## src/rtl/lps_b_stream_loader.sv

```systemverilog
// ---------------------------------------------------------------------------
// lps_b_stream_loader
//
// Upstream feeder for the dual B register block. It accepts one packed weight
// word per valid/ready handshake. In LPS mode the word is sent as BEATS beats
// of 2*LANE_W bits. Each beat carries one B1 lane and one B2 lane, top lane
// first, so the downstream shift chains end up with the lanes in their natural
// order. In normal mode the word is sent as a single beat of its low
// 2*LANE_W bits. One cycle after the final beat has been captured downstream,
// w_loaded pulses for a single cycle to mark that B1/B2 hold the whole word.
//
// Ports
//   clk        in   clock, all logic on posedge
//   RSTn       in   synchronous reset, active-low
//   s_valid    in   input word valid
//   s_ready    out  loader can accept a word this cycle
//   s_data     in   [3*LANE_W-1:0]       = B1 image {L2,L1,L0}
//                   [6*LANE_W-1:3*LANE_W] = B2 image {H2,H1,H0}
//   s_lps      in   mode of the offered word (1 = LPS stream, 0 = normal)
//   pause      in   downstream stall, freezes beat sequencing
//   B          out  registered operand to the register block
//   CEB1/CEB2  out  registered clock enables for B1/B2
//   LPS        out  registered mode select, holds the mode of the last word
//   w_loaded   out  one-cycle pulse: B1/B2 now hold the complete word
//   dbg_state  out  {in SEND, current beat index} for observation
//
// Handshake: a word transfers on a rising edge where s_valid && s_ready are
// both 1. s_ready never depends on s_valid. s_ready is high in IDLE and during
// the final beat of a word when pause is low. This lets words stream back to
// back without a bubble.
//
// Pipeline: the FSM state and beat index lead the registered outputs by one
// cycle. A beat selected in cycle c is presented on B/CEB in cycle c+1 and
// captured by the register block on the edge that ends cycle c+1.
// ---------------------------------------------------------------------------
module lps_b_stream_loader #(
  parameter int LANE_W = 9,
  parameter int BEATS  = 3
) (
  input  logic                        clk,
  input  logic                        RSTn,
  input  logic                        s_valid,
  output logic                        s_ready,
  input  logic [2*BEATS*LANE_W-1:0]   s_data,
  input  logic                        s_lps,
  input  logic                        pause,
  output logic [2*LANE_W-1:0]         B,
  output logic                        CEB1,
  output logic                        CEB2,
  output logic                        LPS,
  output logic                        w_loaded,
  output logic [$clog2(BEATS):0]      dbg_state
);

  localparam int BEAT_W = $clog2(BEATS);
  localparam int B_W    = 2 * LANE_W;
  localparam int WORD_W = 2 * BEATS * LANE_W;

  typedef enum logic {
    IDLE = 1'b0,
    SEND = 1'b1
  } state_t;

  state_t              state_q;
  state_t              state_d;
  logic [BEAT_W-1:0]   beat_q;
  logic [BEAT_W-1:0]   beat_d;

  logic [WORD_W-1:0]   word_q;
  logic                mode_q;

  // s_ready stays low after reset until the first edge with RSTn high.
  logic                ready_en_q;

  logic [B_W-1:0]      b_q;
  logic                ceb_q;
  logic                last_q;
  logic                lps_q;
  logic                w_loaded_q;

  logic                accept;
  logic                is_final;
  logic                beat_en;
  logic [LANE_W-1:0]   lo_lane;
  logic [LANE_W-1:0]   hi_lane;
  logic [B_W-1:0]      beat_data;

  // ---------------------------------------------------------------------
  // Beat selection
  // ---------------------------------------------------------------------
  // A normal-mode word has only beat 0. For an LPS word, the last beat is
  // BEATS-1.
  assign is_final = mode_q ? (beat_q == BEAT_W'(BEATS - 1)) : (beat_q == '0);

  // Beat k carries lane (BEATS-1-k) of each image, so the top lane leaves first.
  always_comb begin
    lo_lane = '0;
    hi_lane = '0;
    for (int k = 0; k < BEATS; k++) begin
      if (beat_q == BEAT_W'(k)) begin
        lo_lane = word_q[(BEATS - 1 - k) * LANE_W +: LANE_W];
        hi_lane = word_q[(2 * BEATS - 1 - k) * LANE_W +: LANE_W];
      end
    end
  end

  always_comb begin
    beat_data = word_q[B_W-1:0];
    if (mode_q) begin
      beat_data = {hi_lane, lo_lane};
    end
  end

  // ---------------------------------------------------------------------
  // Handshake
  // ---------------------------------------------------------------------
  always_comb begin
    s_ready = 1'b0;
    case (state_q)
      IDLE:    s_ready = ready_en_q;
      SEND:    s_ready = ready_en_q & is_final & ~pause;
      default: s_ready = 1'b0;
    endcase
  end

  assign accept = s_valid & s_ready;

  // ---------------------------------------------------------------------
  // FSM: state register
  // ---------------------------------------------------------------------
  always_ff @(posedge clk) begin
    if (!RSTn) begin
      state_q <= IDLE;
      beat_q  <= '0;
    end else begin
      state_q <= state_d;
      beat_q  <= beat_d;
    end
  end

  // ---------------------------------------------------------------------
  // FSM: next state and beat strobe
  // ---------------------------------------------------------------------
  always_comb begin
    state_d = state_q;
    beat_d  = beat_q;
    beat_en = 1'b0;
    case (state_q)
      IDLE: begin
        // pause is ignored here, so acceptance is never blocked by a stall.
        if (accept) begin
          state_d = SEND;
          beat_d  = '0;
        end
      end
      SEND: begin
        if (!pause) begin
          beat_en = 1'b1;
          if (is_final) begin
            beat_d = '0;
            // If a new word is taken during the final beat, stay in SEND and
            // start it at beat 0 with no idle cycle in between.
            if (!accept) begin
              state_d = IDLE;
            end
          end else begin
            beat_d = beat_q + 1'b1;
          end
        end
      end
      default: begin
        state_d = IDLE;
        beat_d  = '0;
      end
    endcase
  end

  // ---------------------------------------------------------------------
  // Word capture
  // ---------------------------------------------------------------------
  always_ff @(posedge clk) begin
    if (!RSTn) begin
      word_q <= '0;
      mode_q <= 1'b0;
    end else if (accept) begin
      word_q <= s_data;
      mode_q <= s_lps;
    end
  end

  // ---------------------------------------------------------------------
  // Registered outputs
  // ---------------------------------------------------------------------
  always_ff @(posedge clk) begin
    if (!RSTn) begin
      ready_en_q <= 1'b0;
      b_q        <= '0;
      ceb_q      <= 1'b0;
      last_q     <= 1'b0;
      lps_q      <= 1'b0;
      w_loaded_q <= 1'b0;
    end else begin
      ready_en_q <= 1'b1;
      // The final beat is captured on the edge that ends its CEB cycle, so
      // the pulse follows one cycle later. A beat dropped by reset never
      // produces a pulse.
      w_loaded_q <= ceb_q & last_q;
      if (beat_en) begin
        b_q    <= beat_data;
        ceb_q  <= 1'b1;
        last_q <= is_final;
        // The mode changes together with the first enabled beat of a word.
        if (beat_q == '0) begin
          lps_q <= mode_q;
        end
      end else begin
        // B keeps its last value while paused or idle.
        ceb_q  <= 1'b0;
        last_q <= 1'b0;
      end
    end
  end

  assign B         = b_q;
  assign CEB1      = ceb_q;
  assign CEB2      = ceb_q;
  assign LPS       = lps_q;
  assign w_loaded  = w_loaded_q;
  assign dbg_state = {state_q == SEND, beat_q};

endmodule

```

## config.mk

```make
export PLATFORM = asap7
export DESIGN_NAME = lps_b_stream_loader
export DESIGN_NICKNAME = d
export VERILOG_FILES = /design/src/rtl/lps_b_stream_loader.sv
export SDC_FILE = /design/constraint.sdc
export NUM_CORES = 1
export LEC_CHECK = 0
export BUFFER_PORTS_ARGS = -buffer_cell BUFx2_ASAP7_75t_R
export CELL_PAD_IN_SITES_DETAIL_PLACEMENT = 1
export CELL_PAD_IN_SITES_GLOBAL_PLACEMENT = 2
export CORE_MARGIN = 1.2
export CORE_UTILIZATION = 38
export CORNER = TC
export CTS_CLUSTER_DIAMETER = 30
export DETAILED_ROUTE_END_ITERATION = 8
export PLACE_DENSITY_LB_ADDON = 0.1
export SLEW_MARGIN = 5
export SYNTH_ARGS = -nofsm -noshare
export SYNTH_HDL_FRONTEND = slang
export SYNTH_SLANG_ARGS = --single-unit
```

## constraint.sdc

```tcl
# times in ps, capacitances in fF
create_clock -name clk -period 580 [get_ports clk]
set_input_delay 0 -clock clk [delete_from_list [all_inputs] [get_ports clk]]
set_output_delay 0 -clock clk [all_outputs]
set_load 2 [all_outputs]
```

==> metrics.txt, run 1 <==
outcome=complete, no violations; Overflow after GRT=0; FF+latch count, synth=between 80 and 90; Tcrit/Tclk final=71.6%; overall power=roughly 0.39 mW; xor/xnor cell area share of the yosys netlist=0.320%; per-cell routed wire length=around 1.9 um; vias in the first global route=4456; maximum buffer depth of the clock tree=2; Inserted Clock Buffers=9; final hold viol count=0; Max FO, Critical Path=31; post-DP HPWL=874 um; Adder-Cell Fraction of Synth Area=0%; M3 routed WL=approximately 660 um; worst slew margin relative to its limit=between 20 and 30%; most frequent cells in the layout=BUFx2 (251), INVx1 (84), OA211x2 (84); Synth area leader=DFFHQNx1; Switching Fraction=a little over a quarter; crit path launch type=flip-flop; CTS root buffer=BUFx4; Hold Startpoint=pause; NetSw=around 0.10 mW; Routed Antenna Nets=0; DRC=0; Core Util, Final=a little over half; CP Capture Type=flip-flop; Post-CTS Resized=0; minimum clock period=415 ps; Ports=between 80 and 90; worst skew pair latency=roughly 65 ps; post-route cell area=73.8 um^2; die width=14.4 um; clock slew at reported path FFs=roughly 25 ps; FF-to-FF Start=mode_q$_SDFFE_PN0P_; Via Count=approximately 4900; Routed Wire Length=between 1000 and 1500 um; GP Congestion=between 0.5 and 0.6; Tot GR Track Use=about 8.2%; Clock Skews=3.98 ps; Syn Area/Cell=about 0.13 um^2; post-CTS setup buffer count=0; Final nets=approximately 700; syn_nets=roughly 500; largest net degree at the start of global routing=84; synthesized area=about 55 um^2; vias per inst=6.49; share of the synthesized area in the top cell type=a little over two fifths; synth unique cells=18; non-filler instance count after layout=~750; Flop pwr share=48.4%; Placed Instance Area=60.1 um^2; Pins Over Slew Limit=0; M4 WL post-DR=roughly 90 um; Post-Synthesis Cells=436; hold endpoint=state_q$_SDFF_PN0_; first-pass iteration count of the detailed router=3; die area=207 um^2; post-synthesis sequential area ratio=between 40 and 50%; Simple-Gate Fraction of Synth Area=16.9%; logic gate share of total power=about a quarter; num rows=43; Pwr per Cell Area=~5300 nW/um^2; CTS HTree Levels=3; DRT M2 WL=between 600 and 700 um; largest family of logic cells by synthesized area=compound AO/OA/AOI/OAI gates; Starting Density=about two fifths; Compound-Gate Fraction of Synth Area=between 20% and 30%; Fmax=between 2000 and 2500 MHz; most common cell after layout, fill and taps aside=BUFx2; PortBufs=84; Synth Warn #=1; reg2reg setup slack=around 160 ps; leakage power=around 67 nW; RR Endpoint=word_q[29]$_SDFFE_PN0P_; hold crit path type=input port to flip-flop; r2r worst-path depth=6; DR iter-0 viols=between 100 and 150; CP Class=flip-flop to flip-flop; share of layout cells above drive strength 1=a little under three fifths; Sum Neg Setup Slack=0 ps; Cells on Worst Hold Path=4; top cells by area, synth=DFFHQNx1 (43%), OA211x2 (18%), OR3x1 (8.8%); arrival time worst endpoint=~480 ps; Diodes inserted=0; # placed instances=between 500 and 600; clock power share=~27%; Critical Path RT=roughly 640 ps; Worst Max-Slew Pin Slew=roughly 240 ps; maxcap violations=0; first-pass GRT wire length=2180 um; RSZ-0062 raised after global routing=no; Peak VDD IR=around 2.0 mV; Die Y=14.4 um; Setup-failing EPs final=0; clock sink count=a little over 80; Int Pwr=roughly 0.29 mW; Area growth, synth to finish=34.8%; Core ar.=139 um^2; CTS tree=done
==> state kept, by name, indices dropped and copies added (netlist names) <==
register,flops
word_q,54
CEB1,1
state_q,1
w_loaded,1
LPS,1
ready_en_q,1
mode_q,1
B,18
beat_q,2
last_q,1
==> cells by family after synthesis <==
kind of cell    after synthesis
compound gates              127
buf+inv                     124
flops                        81
simple gates                103
xor+xnor                      1
==> timing repair <==
action | in CTS | in global routing
endpoints found under the hold margin | 57 | 17
hold buffers | 120 | 45
endpoints found under the setup margin | 0 | 0
==> through the flow <==
stage / setup WS, ps / hold slack [ps]
finish: 165 / 6.91
CTS: 169 / -35.6
global placement: 195 / 35.7
floorplan: 327 / -10.6
global route: 149 / 5.18
detailed placement: 189 / 35.9
==> critical path, cell delays in order (launching register included) <==
cell,delay [ps]
DFFHQNx1,101
XNOR2x1,45
AND5x2,48
NOR2x1,67
BUFx3,68
OA211x2,48
BUFx2,22
==> final cells by class <==
class	instances	area [um^2]
multi-input cells	231	23.8
flip-flops and latches	81	23.6
inverters	84	3.67
clock buffers	15	1.62
well taps	86	2.51
clock inverters	1	0.0729
repair buffers	253	18.5
fillers	1081	64.7
==> layer usage <==
metal | part of all wire, % | GRT usage (%)
M2 | 43 | 19.6
M3 | 46 | 15.2
M4 | 6.3 | 2.02
M5 | 4.6 | 3.40
M6 | 0 | 0
M7 | 0 | 0
==> synthesized netlist by cell type <==
master / n
INVx1: 84
OA211x2: 84
DFFHQNx1: 81
OR3x1: 55
BUFx2: 30
AO21x1: 22
AND3x1: 15
NOR2x1: 12
BUFx6f: 10
NAND2x1: 10
AO221x1: 9
AOI21x1: 9
AND2x2: 6
OA21x2: 3
AND4x1: 2
OR2x2: 2
AND5x2: 1
XNOR2x1: 1
==> power by group through the flow <==
stage | combinational, mW | clock (mW) | sequential, mW
finish | 0.0975 | 0.106 | 0.191
global route | 0.103 | 0.111 | 0.191
CTS | 0.0908 | 0.106 | 0.191
detailed placement | 0.0742 | 0 | 0.197
global placement | 0.0737 | 0 | 0.197
floorplan | 0.0631 | 0 | 0.195
==> worst max-delay path by stage <==
stage | slack [ps] | depth (start not counted) | to | startpoint
5_1_grt | 149 | 6 | word_q[32]$_SDFFE_PN0P_ | mode_q$_SDFFE_PN0P_
3_5_place_dp | 189 | 5 | word_q[33]$_SDFFE_PN0P_ | mode_q$_SDFFE_PN0P_
3_3_place_gp | 195 | 5 | word_q[29]$_SDFFE_PN0P_ | mode_q$_SDFFE_PN0P_
4_1_cts | 169 | 6 | word_q[34]$_SDFFE_PN0P_ | mode_q$_SDFFE_PN0P_
6_report | 165 | 6 | word_q[29]$_SDFFE_PN0P_ | mode_q$_SDFFE_PN0P_
2_1_floorplan | 327 | 6 | word_q[39]$_SDFFE_PN0P_ | mode_q$_SDFFE_PN0P_
No activity file was read; power rests on OpenSTA's default activity.
==> run 2, diff against run 1 <==
Settings changed: CORE_UTILIZATION 38 to 32.
Clock period 580 ps to 380 ps, I/O delays scaled along.
==> run 2 against run 1 <==
Effect of this change: combinational power increased by 55%; fmax increased by 31%; critical path depth unchanged; sequential power increased by 51%; sequential cell count unchanged; count of clock-buffer cells in the layout increased by 1; die area increased by 16%; final area increased by 1.1%; register-to-register slack got worse by 100 ps; clock skew decreased by 0.32 ps; critical endpoint is now word_q[35]$_SDFFE_PN0P_; largest cell class unchanged; largest power group unchanged.
==> metrics.txt, run 2 (synthesis gave the netlist of run 1 again) <==
outcome=complete, no violations (unchanged); maximum buffer depth of the clock tree=2 (unchanged); Sum Neg Setup Slack=0 ps (unchanged); # placed instances=582 (was 570); GP Congestion=0.522 (was 0.531); Diodes inserted=0 (unchanged); per-cell routed wire length=1.93 um (was 1.91 um); leakage power=68.0 nW (was 67.0 nW); hold endpoint=state_q$_SDFF_PN0_ (unchanged); PortBufs=84 (unchanged); Max Used Layer=M5 (unchanged); CTS root buffer=BUFx4 (unchanged); Overflow after GRT=0 (unchanged); worst slew margin relative to its limit=39.1% (was 25.1%); Cells on Worst Hold Path=4 (unchanged); arrival time worst endpoint=369 ps (was 477 ps); Final nets=724 (was 719); max reg flops=54 (unchanged); Setup-failing EPs final=0 (unchanged); die area=240 um^2 (was 207 um^2); Routed Antenna Nets=0 (unchanged); DRC=0 (unchanged); vias per inst=6.38 (was 6.49); hold crit path type=input port to flip-flop (unchanged); M4 WL post-DR=93 um (was 90 um); Pwr per Cell Area=8230 nW/um^2 (was 5340 nW/um^2); Hold Startpoint=pause (unchanged); Via Count=4871 (was 4873); CP Capture Type=flip-flop (unchanged); Inserted Clock Buffers=9 (unchanged); DRT M2 WL=653 um (was 624 um); minimum hold slack=7.80 ps (was 6.91 ps); share of layout cells above drive strength 1=55.4% (was 55.0%); clock slew at reported path FFs=24 ps (was 25 ps); minimum clock period=316 ps (was 415 ps); most frequent cells in the layout=BUFx2 (251), INVx1 (84), OA211x2 (84) (unchanged); non-filler instance count after layout=764 (was 751); Starting Density=33.2% (was 39.5%); CTS tree=done (unchanged); Core ar.=165 um^2 (was 139 um^2); FF-to-FF Start=mode_q$_SDFFE_PN0P_ (unchanged); die width=15.5 um (was 14.4 um); storage element area=23.6 um^2 (unchanged); DR iter-0 viols=97 (was 105); r2r worst-path depth=6 (unchanged); first-pass GRT wire length=2300 um (was 2180 um); Tcrit/Tclk final=83.2% (was 71.6%); Post-CTS Resized=0 (unchanged); worst skew pair latency=65 ps (about the same); most common cell after layout, fill and taps aside=BUFx2 (unchanged); Max FO, Critical Path=56 (was 31); first-pass iteration count of the detailed router=4 (was 3); Worst Max-Slew Pin Slew=195 ps (was 240 ps); maxcap violations=0 (unchanged); final hold viol count=0 (unchanged); Layout fillers=1189 (was 1081); Clock Skews=3.66 ps (was 3.98 ps); post-DP HPWL=921 um (was 874 um); RR Endpoint=word_q[35]$_SDFFE_PN0P_ (was word_q[29]$_SDFFE_PN0P_); Critical Path RT=433 ps (was 641 ps); clock sink count=81 (unchanged); crit path launch type=flip-flop (unchanged); Reg with most FFs=word_q (unchanged); CP Class=flip-flop to flip-flop (unchanged); M3 routed WL=670 um (was 656 um); Area growth, synth to finish=36.4% (was 34.8%); num rows=47 (was 43); vias in the first global route=4726 (was 4456); Pins Over Slew Limit=0 (unchanged); largest net degree at the start of global routing=64 (was 84); CTS HTree Levels=3 (unchanged); Tot GR Track Use=7.50% (was 8.20%); Ports=85 (unchanged); Die Y=15.5 um (was 14.4 um); Fmax=3160 MHz (was 2410 MHz); RSZ-0062 raised after global routing=no (unchanged); Routed Wire Length=1480 um (was 1440 um); area of the multi-input gates=23.8 um^2 (unchanged); reg2reg setup slack=64 ps (was 165 ps); Peak VDD IR=2.09 mV (was 1.96 mV)
## run 2: cell count changes in the layout (fill, tap and decap cells not counted)
cell | before | now
BUFx4f | 3 | 4
BUFx10 | 1 | 2
INVx3 | 1 | 0
BUFx3 | 4 | 8
## run 2: final cells by class
class	instances	share of cell area (%)
multi-input cells	231	31.9
flip-flops and latches	81	31.7
repair buffers	258	25.4
inverters	84	4.92
well taps	94	3.67
clock buffers	16	2.50
## run 2: critical path: stages (launching register included)
cell and delay (ps):
DFFHQNx1 62, XNOR2x1 32, AND5x2 46, BUFx3 65, OR3x1 34, OA211x2 26
BUFx2 18
## run 2: power by group
group          switching (mW)  internal [mW]
registers              0.0105          0.279
clock network          0.0874         0.0862
logic                  0.0613         0.0899
## run 2: worst max-delay path by stage
stage                               to  cells past startpoint           startpoint  slack (ps)
5_1_grt        word_q[35]$_SDFFE_PN0P_                      6  mode_q$_SDFFE_PN0P_          58
3_3_place_gp   word_q[39]$_SDFFE_PN0P_                      5  mode_q$_SDFFE_PN0P_          86
3_5_place_dp   word_q[39]$_SDFFE_PN0P_                      5  mode_q$_SDFFE_PN0P_          85
4_1_cts        word_q[46]$_SDFFE_PN0P_                      6  mode_q$_SDFFE_PN0P_          75
6_report       word_q[35]$_SDFFE_PN0P_                      6  mode_q$_SDFFE_PN0P_          64
2_1_floorplan  word_q[39]$_SDFFE_PN0P_                      6  mode_q$_SDFFE_PN0P_         127
## run 2: routing by layer
metal	vias to the layer above	global-route usage (%)
M4	54	2.62
M2	2658	17.6
M1	1949	-
M6	0	0
M7	-	0
M3	210	13.9
M5	0	2.64
## run 2: what timing repair did
item                                   4_1_cts  5_1_grt
setup buffers                                0        0
endpoints found under the hold margin       58       18
hold buffers                               120       46
## run 2: through the flow
stage               utilization, %  setup slack (ps)  instance area, um^2  total power, mW
floorplan                        -               127                 54.7            0.395
global placement              36.7              85.8                 60.7            0.415
global route                  45.2              57.8                 74.6            0.634
detailed placement            36.7              84.9                 60.7            0.416
CTS                           43.2              75.0                 71.3            0.607
finish                        45.2              63.8                 74.6            0.614
==> run 3, diff against run 2 <==
Clock period 380 ps to 270 ps, I/O delays scaled along.
==> run 3 against run 2 <==
Effect of this change: sequential cell count did not move; via count is 0.92% lower; clock power grew 26%; global-route usage grew 0.087 points; critical path depth shrank 1; non-clock buffer count rose by 4; total power is 36% higher; core utilization is 0.32 points higher; hold slack worse by 4.9 ps; sequential power up 41%; worst setup slack got worse by 51 ps; wire length up 3.1%; critical endpoint is now state_q$_SDFF_PN0_; largest power group unchanged.
==> metrics.txt, run 3 (synthesis gave the netlist of run 1 again) <==
CP top delay family=simple AND/OR/NAND/NOR gates (was buffers and inverters); die area=240 um^2 (unchanged); share of layout cells above drive strength 1=55.6% (was 55.4%); Ports=85 (unchanged); most frequent cells in the layout=BUFx2 (253), INVx1 (84), OA211x2 (84) (was BUFx2 (251), INVx1 (84), OA211x2 (84)); maximum buffer depth of the clock tree=2 (unchanged); clock power share=26.3% (was 28.3%); M3 routed WL=695 um (was 670 um); clock sink count=81 (unchanged); NetSw=0.218 mW (was 0.159 mW); most common cell after layout, fill and taps aside=BUFx2 (unchanged); Tot GR Track Use=7.59% (was 7.50%); Setup-failing EPs final=0 (unchanged); DRC=0 (unchanged); Critical Path RT=323 ps (was 433 ps); Inserted Clock Buffers=9 (unchanged); hold endpoint=word_q[39]$_SDFFE_PN0P_ (was state_q$_SDFF_PN0_); worst skew pair latency=64 ps (was 65 ps); Reg with most FFs=word_q (unchanged); CTS HTree Levels=3 (unchanged); Routed Antenna Nets=0 (unchanged); Max FO, Critical Path=56 (unchanged); logic gate share of total power=24.8% (was 24.6%); crit path max-delay cell type=DFFHQNx1 (was BUFx3); Sum Neg Setup Slack=0 ps (unchanged); CTS root buffer=BUFx4 (unchanged); Overflow after GRT=0 (unchanged); Final nets=728 (was 724); vias in the first global route=4701 (was 4726); Placed Instance Area=61.5 um^2 (was 60.7 um^2); CTS tree=done (unchanged); GP Congestion=0.529 (was 0.522); minimum clock period=257 ps (was 316 ps); CP bufs+invs=1 (was 2); worst slew margin relative to its limit=54.9% (was 39.1%); CP Capture Type=flip-flop (unchanged); Worst path max stage delay=63 ps (was 65 ps); largest net degree at the start of global routing=57 (was 64); Hold Startpoint=s_data[39] (was pause); RR Endpoint=state_q$_SDFF_PN0_ (was word_q[35]$_SDFFE_PN0P_); Area growth, synth to finish=37.3% (was 36.4%); r2r worst-path depth=5 (was 6); arrival time worst endpoint=310 ps (was 369 ps); crit path launch type=flip-flop (unchanged); Clock Skews=3.75 ps (was 3.66 ps); first-pass iteration count of the detailed router=4 (unchanged); Pwr per Cell Area=11100 nW/um^2 (was 8230 nW/um^2); post-route cell area=75.2 um^2 (was 74.6 um^2); PortBufs=84 (unchanged); Starting Density=33.2% (unchanged); post-DP HPWL=960 um (was 921 um); Critical Path, Cell by Cell=XNOR2x1 -> AND5x2 -> BUFx6f -> OR2x2 -> OA21x2 (was XNOR2x1 -> AND5x2 -> BUFx3 -> OR3x1 -> OA211x2 -> BUFx2); first-pass GRT wire length=2330 um (was 2300 um); clock slew at reported path FFs=24 ps (about the same); Peak VDD IR=2.98 mV (was 2.09 mV); M4 WL post-DR=106 um (was 93 um); Diodes inserted=0 (unchanged); maxcap violations=0 (unchanged); leakage power=67.9 nW (was 68.0 nW); hold crit path type=input port to flip-flop (unchanged); RSZ-0062 raised after global routing=no (unchanged); CP Class=flip-flop to flip-flop (unchanged); vias per inst=6.28 (was 6.38); DR iter-0 viols=83 (was 97); outcome=complete, no violations (unchanged); max reg flops=54 (unchanged); Core ar.=165 um^2 (unchanged); reg2reg setup slack=13 ps (was 64 ps); Core Util, Final=45.5% (was 45.2%); final hold viol count=0 (unchanged); Flop pwr share=48.9% (was 47.1%); per-cell routed wire length=1.98 um (was 1.93 um); DRT M2 WL=655 um (was 653 um); Routed Wire Length=1520 um (was 1480 um); Tcrit/Tclk final=95.3% (was 83.2%); num rows=47 (unchanged); Int Pwr=0.614 mW (was 0.455 mW); FF-to-FF Start=beat_q[1]$_SDFFE_PN0P_ (was mode_q$_SDFFE_PN0P_); Fmax=3890 MHz (was 3160 MHz); Via Count=4826 (was 4871); Switching Fraction=26.2% (was 25.9%); Die Y=15.5 um (unchanged); Pins Over Slew Limit=0 (unchanged); Cells on Worst Hold Path=4 (unchanged); die width=15.5 um (unchanged); Worst Max-Slew Pin Slew=144 ps (was 195 ps)
## run 3: cell count changes in the layout (fill, tap and decap cells not counted)
cell	before	now
BUFx2	251	253
BUFx10	2	1
BUFx3	8	7
BUFx6f	0	7
BUFx4f	4	1
## run 3: layout make-up
type / instances / area [um^2]
fill: 1171 / 90.0
tap: 94 / 2.74
sequential: 81 / 23.6
multi-input combinational: 231 / 23.8
inverter: 84 / 3.67
timing repair buffer: 262 / 19.7
clock buffer: 16 / 1.60
## run 3: through the flow
stage / hold WS [ps] / cells / setup WS [ps] / total power [mW]
floorplan: -10.6 / 436 / 17.0 / 0.555
global placement: 35.7 / 587 / 13.6 / 0.588
detailed placement: 35.9 / 587 / 12.7 / 0.588
CTS: -4.12 / 726 / 14.1 / 0.827
global route: 0.0437 / 768 / 4.58 / 0.861
finish: 2.86 / 768 / 12.7 / 0.832
## run 3: worst reg2reg max path: stages, from the launching register on
cell and delay (ps):
DFFHQNx1 63, XNOR2x1 31, AND5x2 47, BUFx6f 45, OR2x2 40, OA21x2 20
## run 3: what timing repair did
item / 4_1_cts / 5_1_grt
setup endpoints to repair: 1 / 0
hold buffers: 122 / 42
gates resized for setup: 0 / 0
setup buffers: 1 / 0
hold endpoints to repair: 57 / 42
## run 3: worst max-delay path by stage
stage	startpoint	endpoint	depth (start not counted)
final	beat_q[1]$_SDFFE_PN0P_	state_q$_SDFF_PN0_	5
after global routing	mode_q$_SDFFE_PN0P_	word_q[39]$_SDFFE_PN0P_	5
after CTS	mode_q$_SDFFE_PN0P_	word_q[39]$_SDFFE_PN0P_	5
after detailed placement	mode_q$_SDFFE_PN0P_	word_q[39]$_SDFFE_PN0P_	5
after global placement	mode_q$_SDFFE_PN0P_	word_q[39]$_SDFFE_PN0P_	5
after floorplan	mode_q$_SDFFE_PN0P_	word_q[39]$_SDFFE_PN0P_	6
## run 3: routing by layer
layer | track usage [%] | up-vias | part of all wire, %
M1 | - | 1957 | -
M2 | 17.5 | 2568 | 43
M3 | 14.3 | 244 | 46
M4 | 2.41 | 57 | 7.0
M5 | 2.84 | 0 | 4.2
M6 | 0 | 0 | 0
M7 | 0 | - | 0
## run 3: power by group through the flow
| stage | registers, mW | logic (mW) | clock network, mW |
|---|---|---|---|
| after CTS | 0.408 | 0.196 | 0.224 |
| final | 0.407 | 0.206 | 0.219 |
| after global placement | 0.422 | 0.165 | 0 |
| after detailed placement | 0.422 | 0.166 | 0 |
| after floorplan | 0.420 | 0.136 | 0 |
| after global routing | 0.409 | 0.217 | 0.235 |
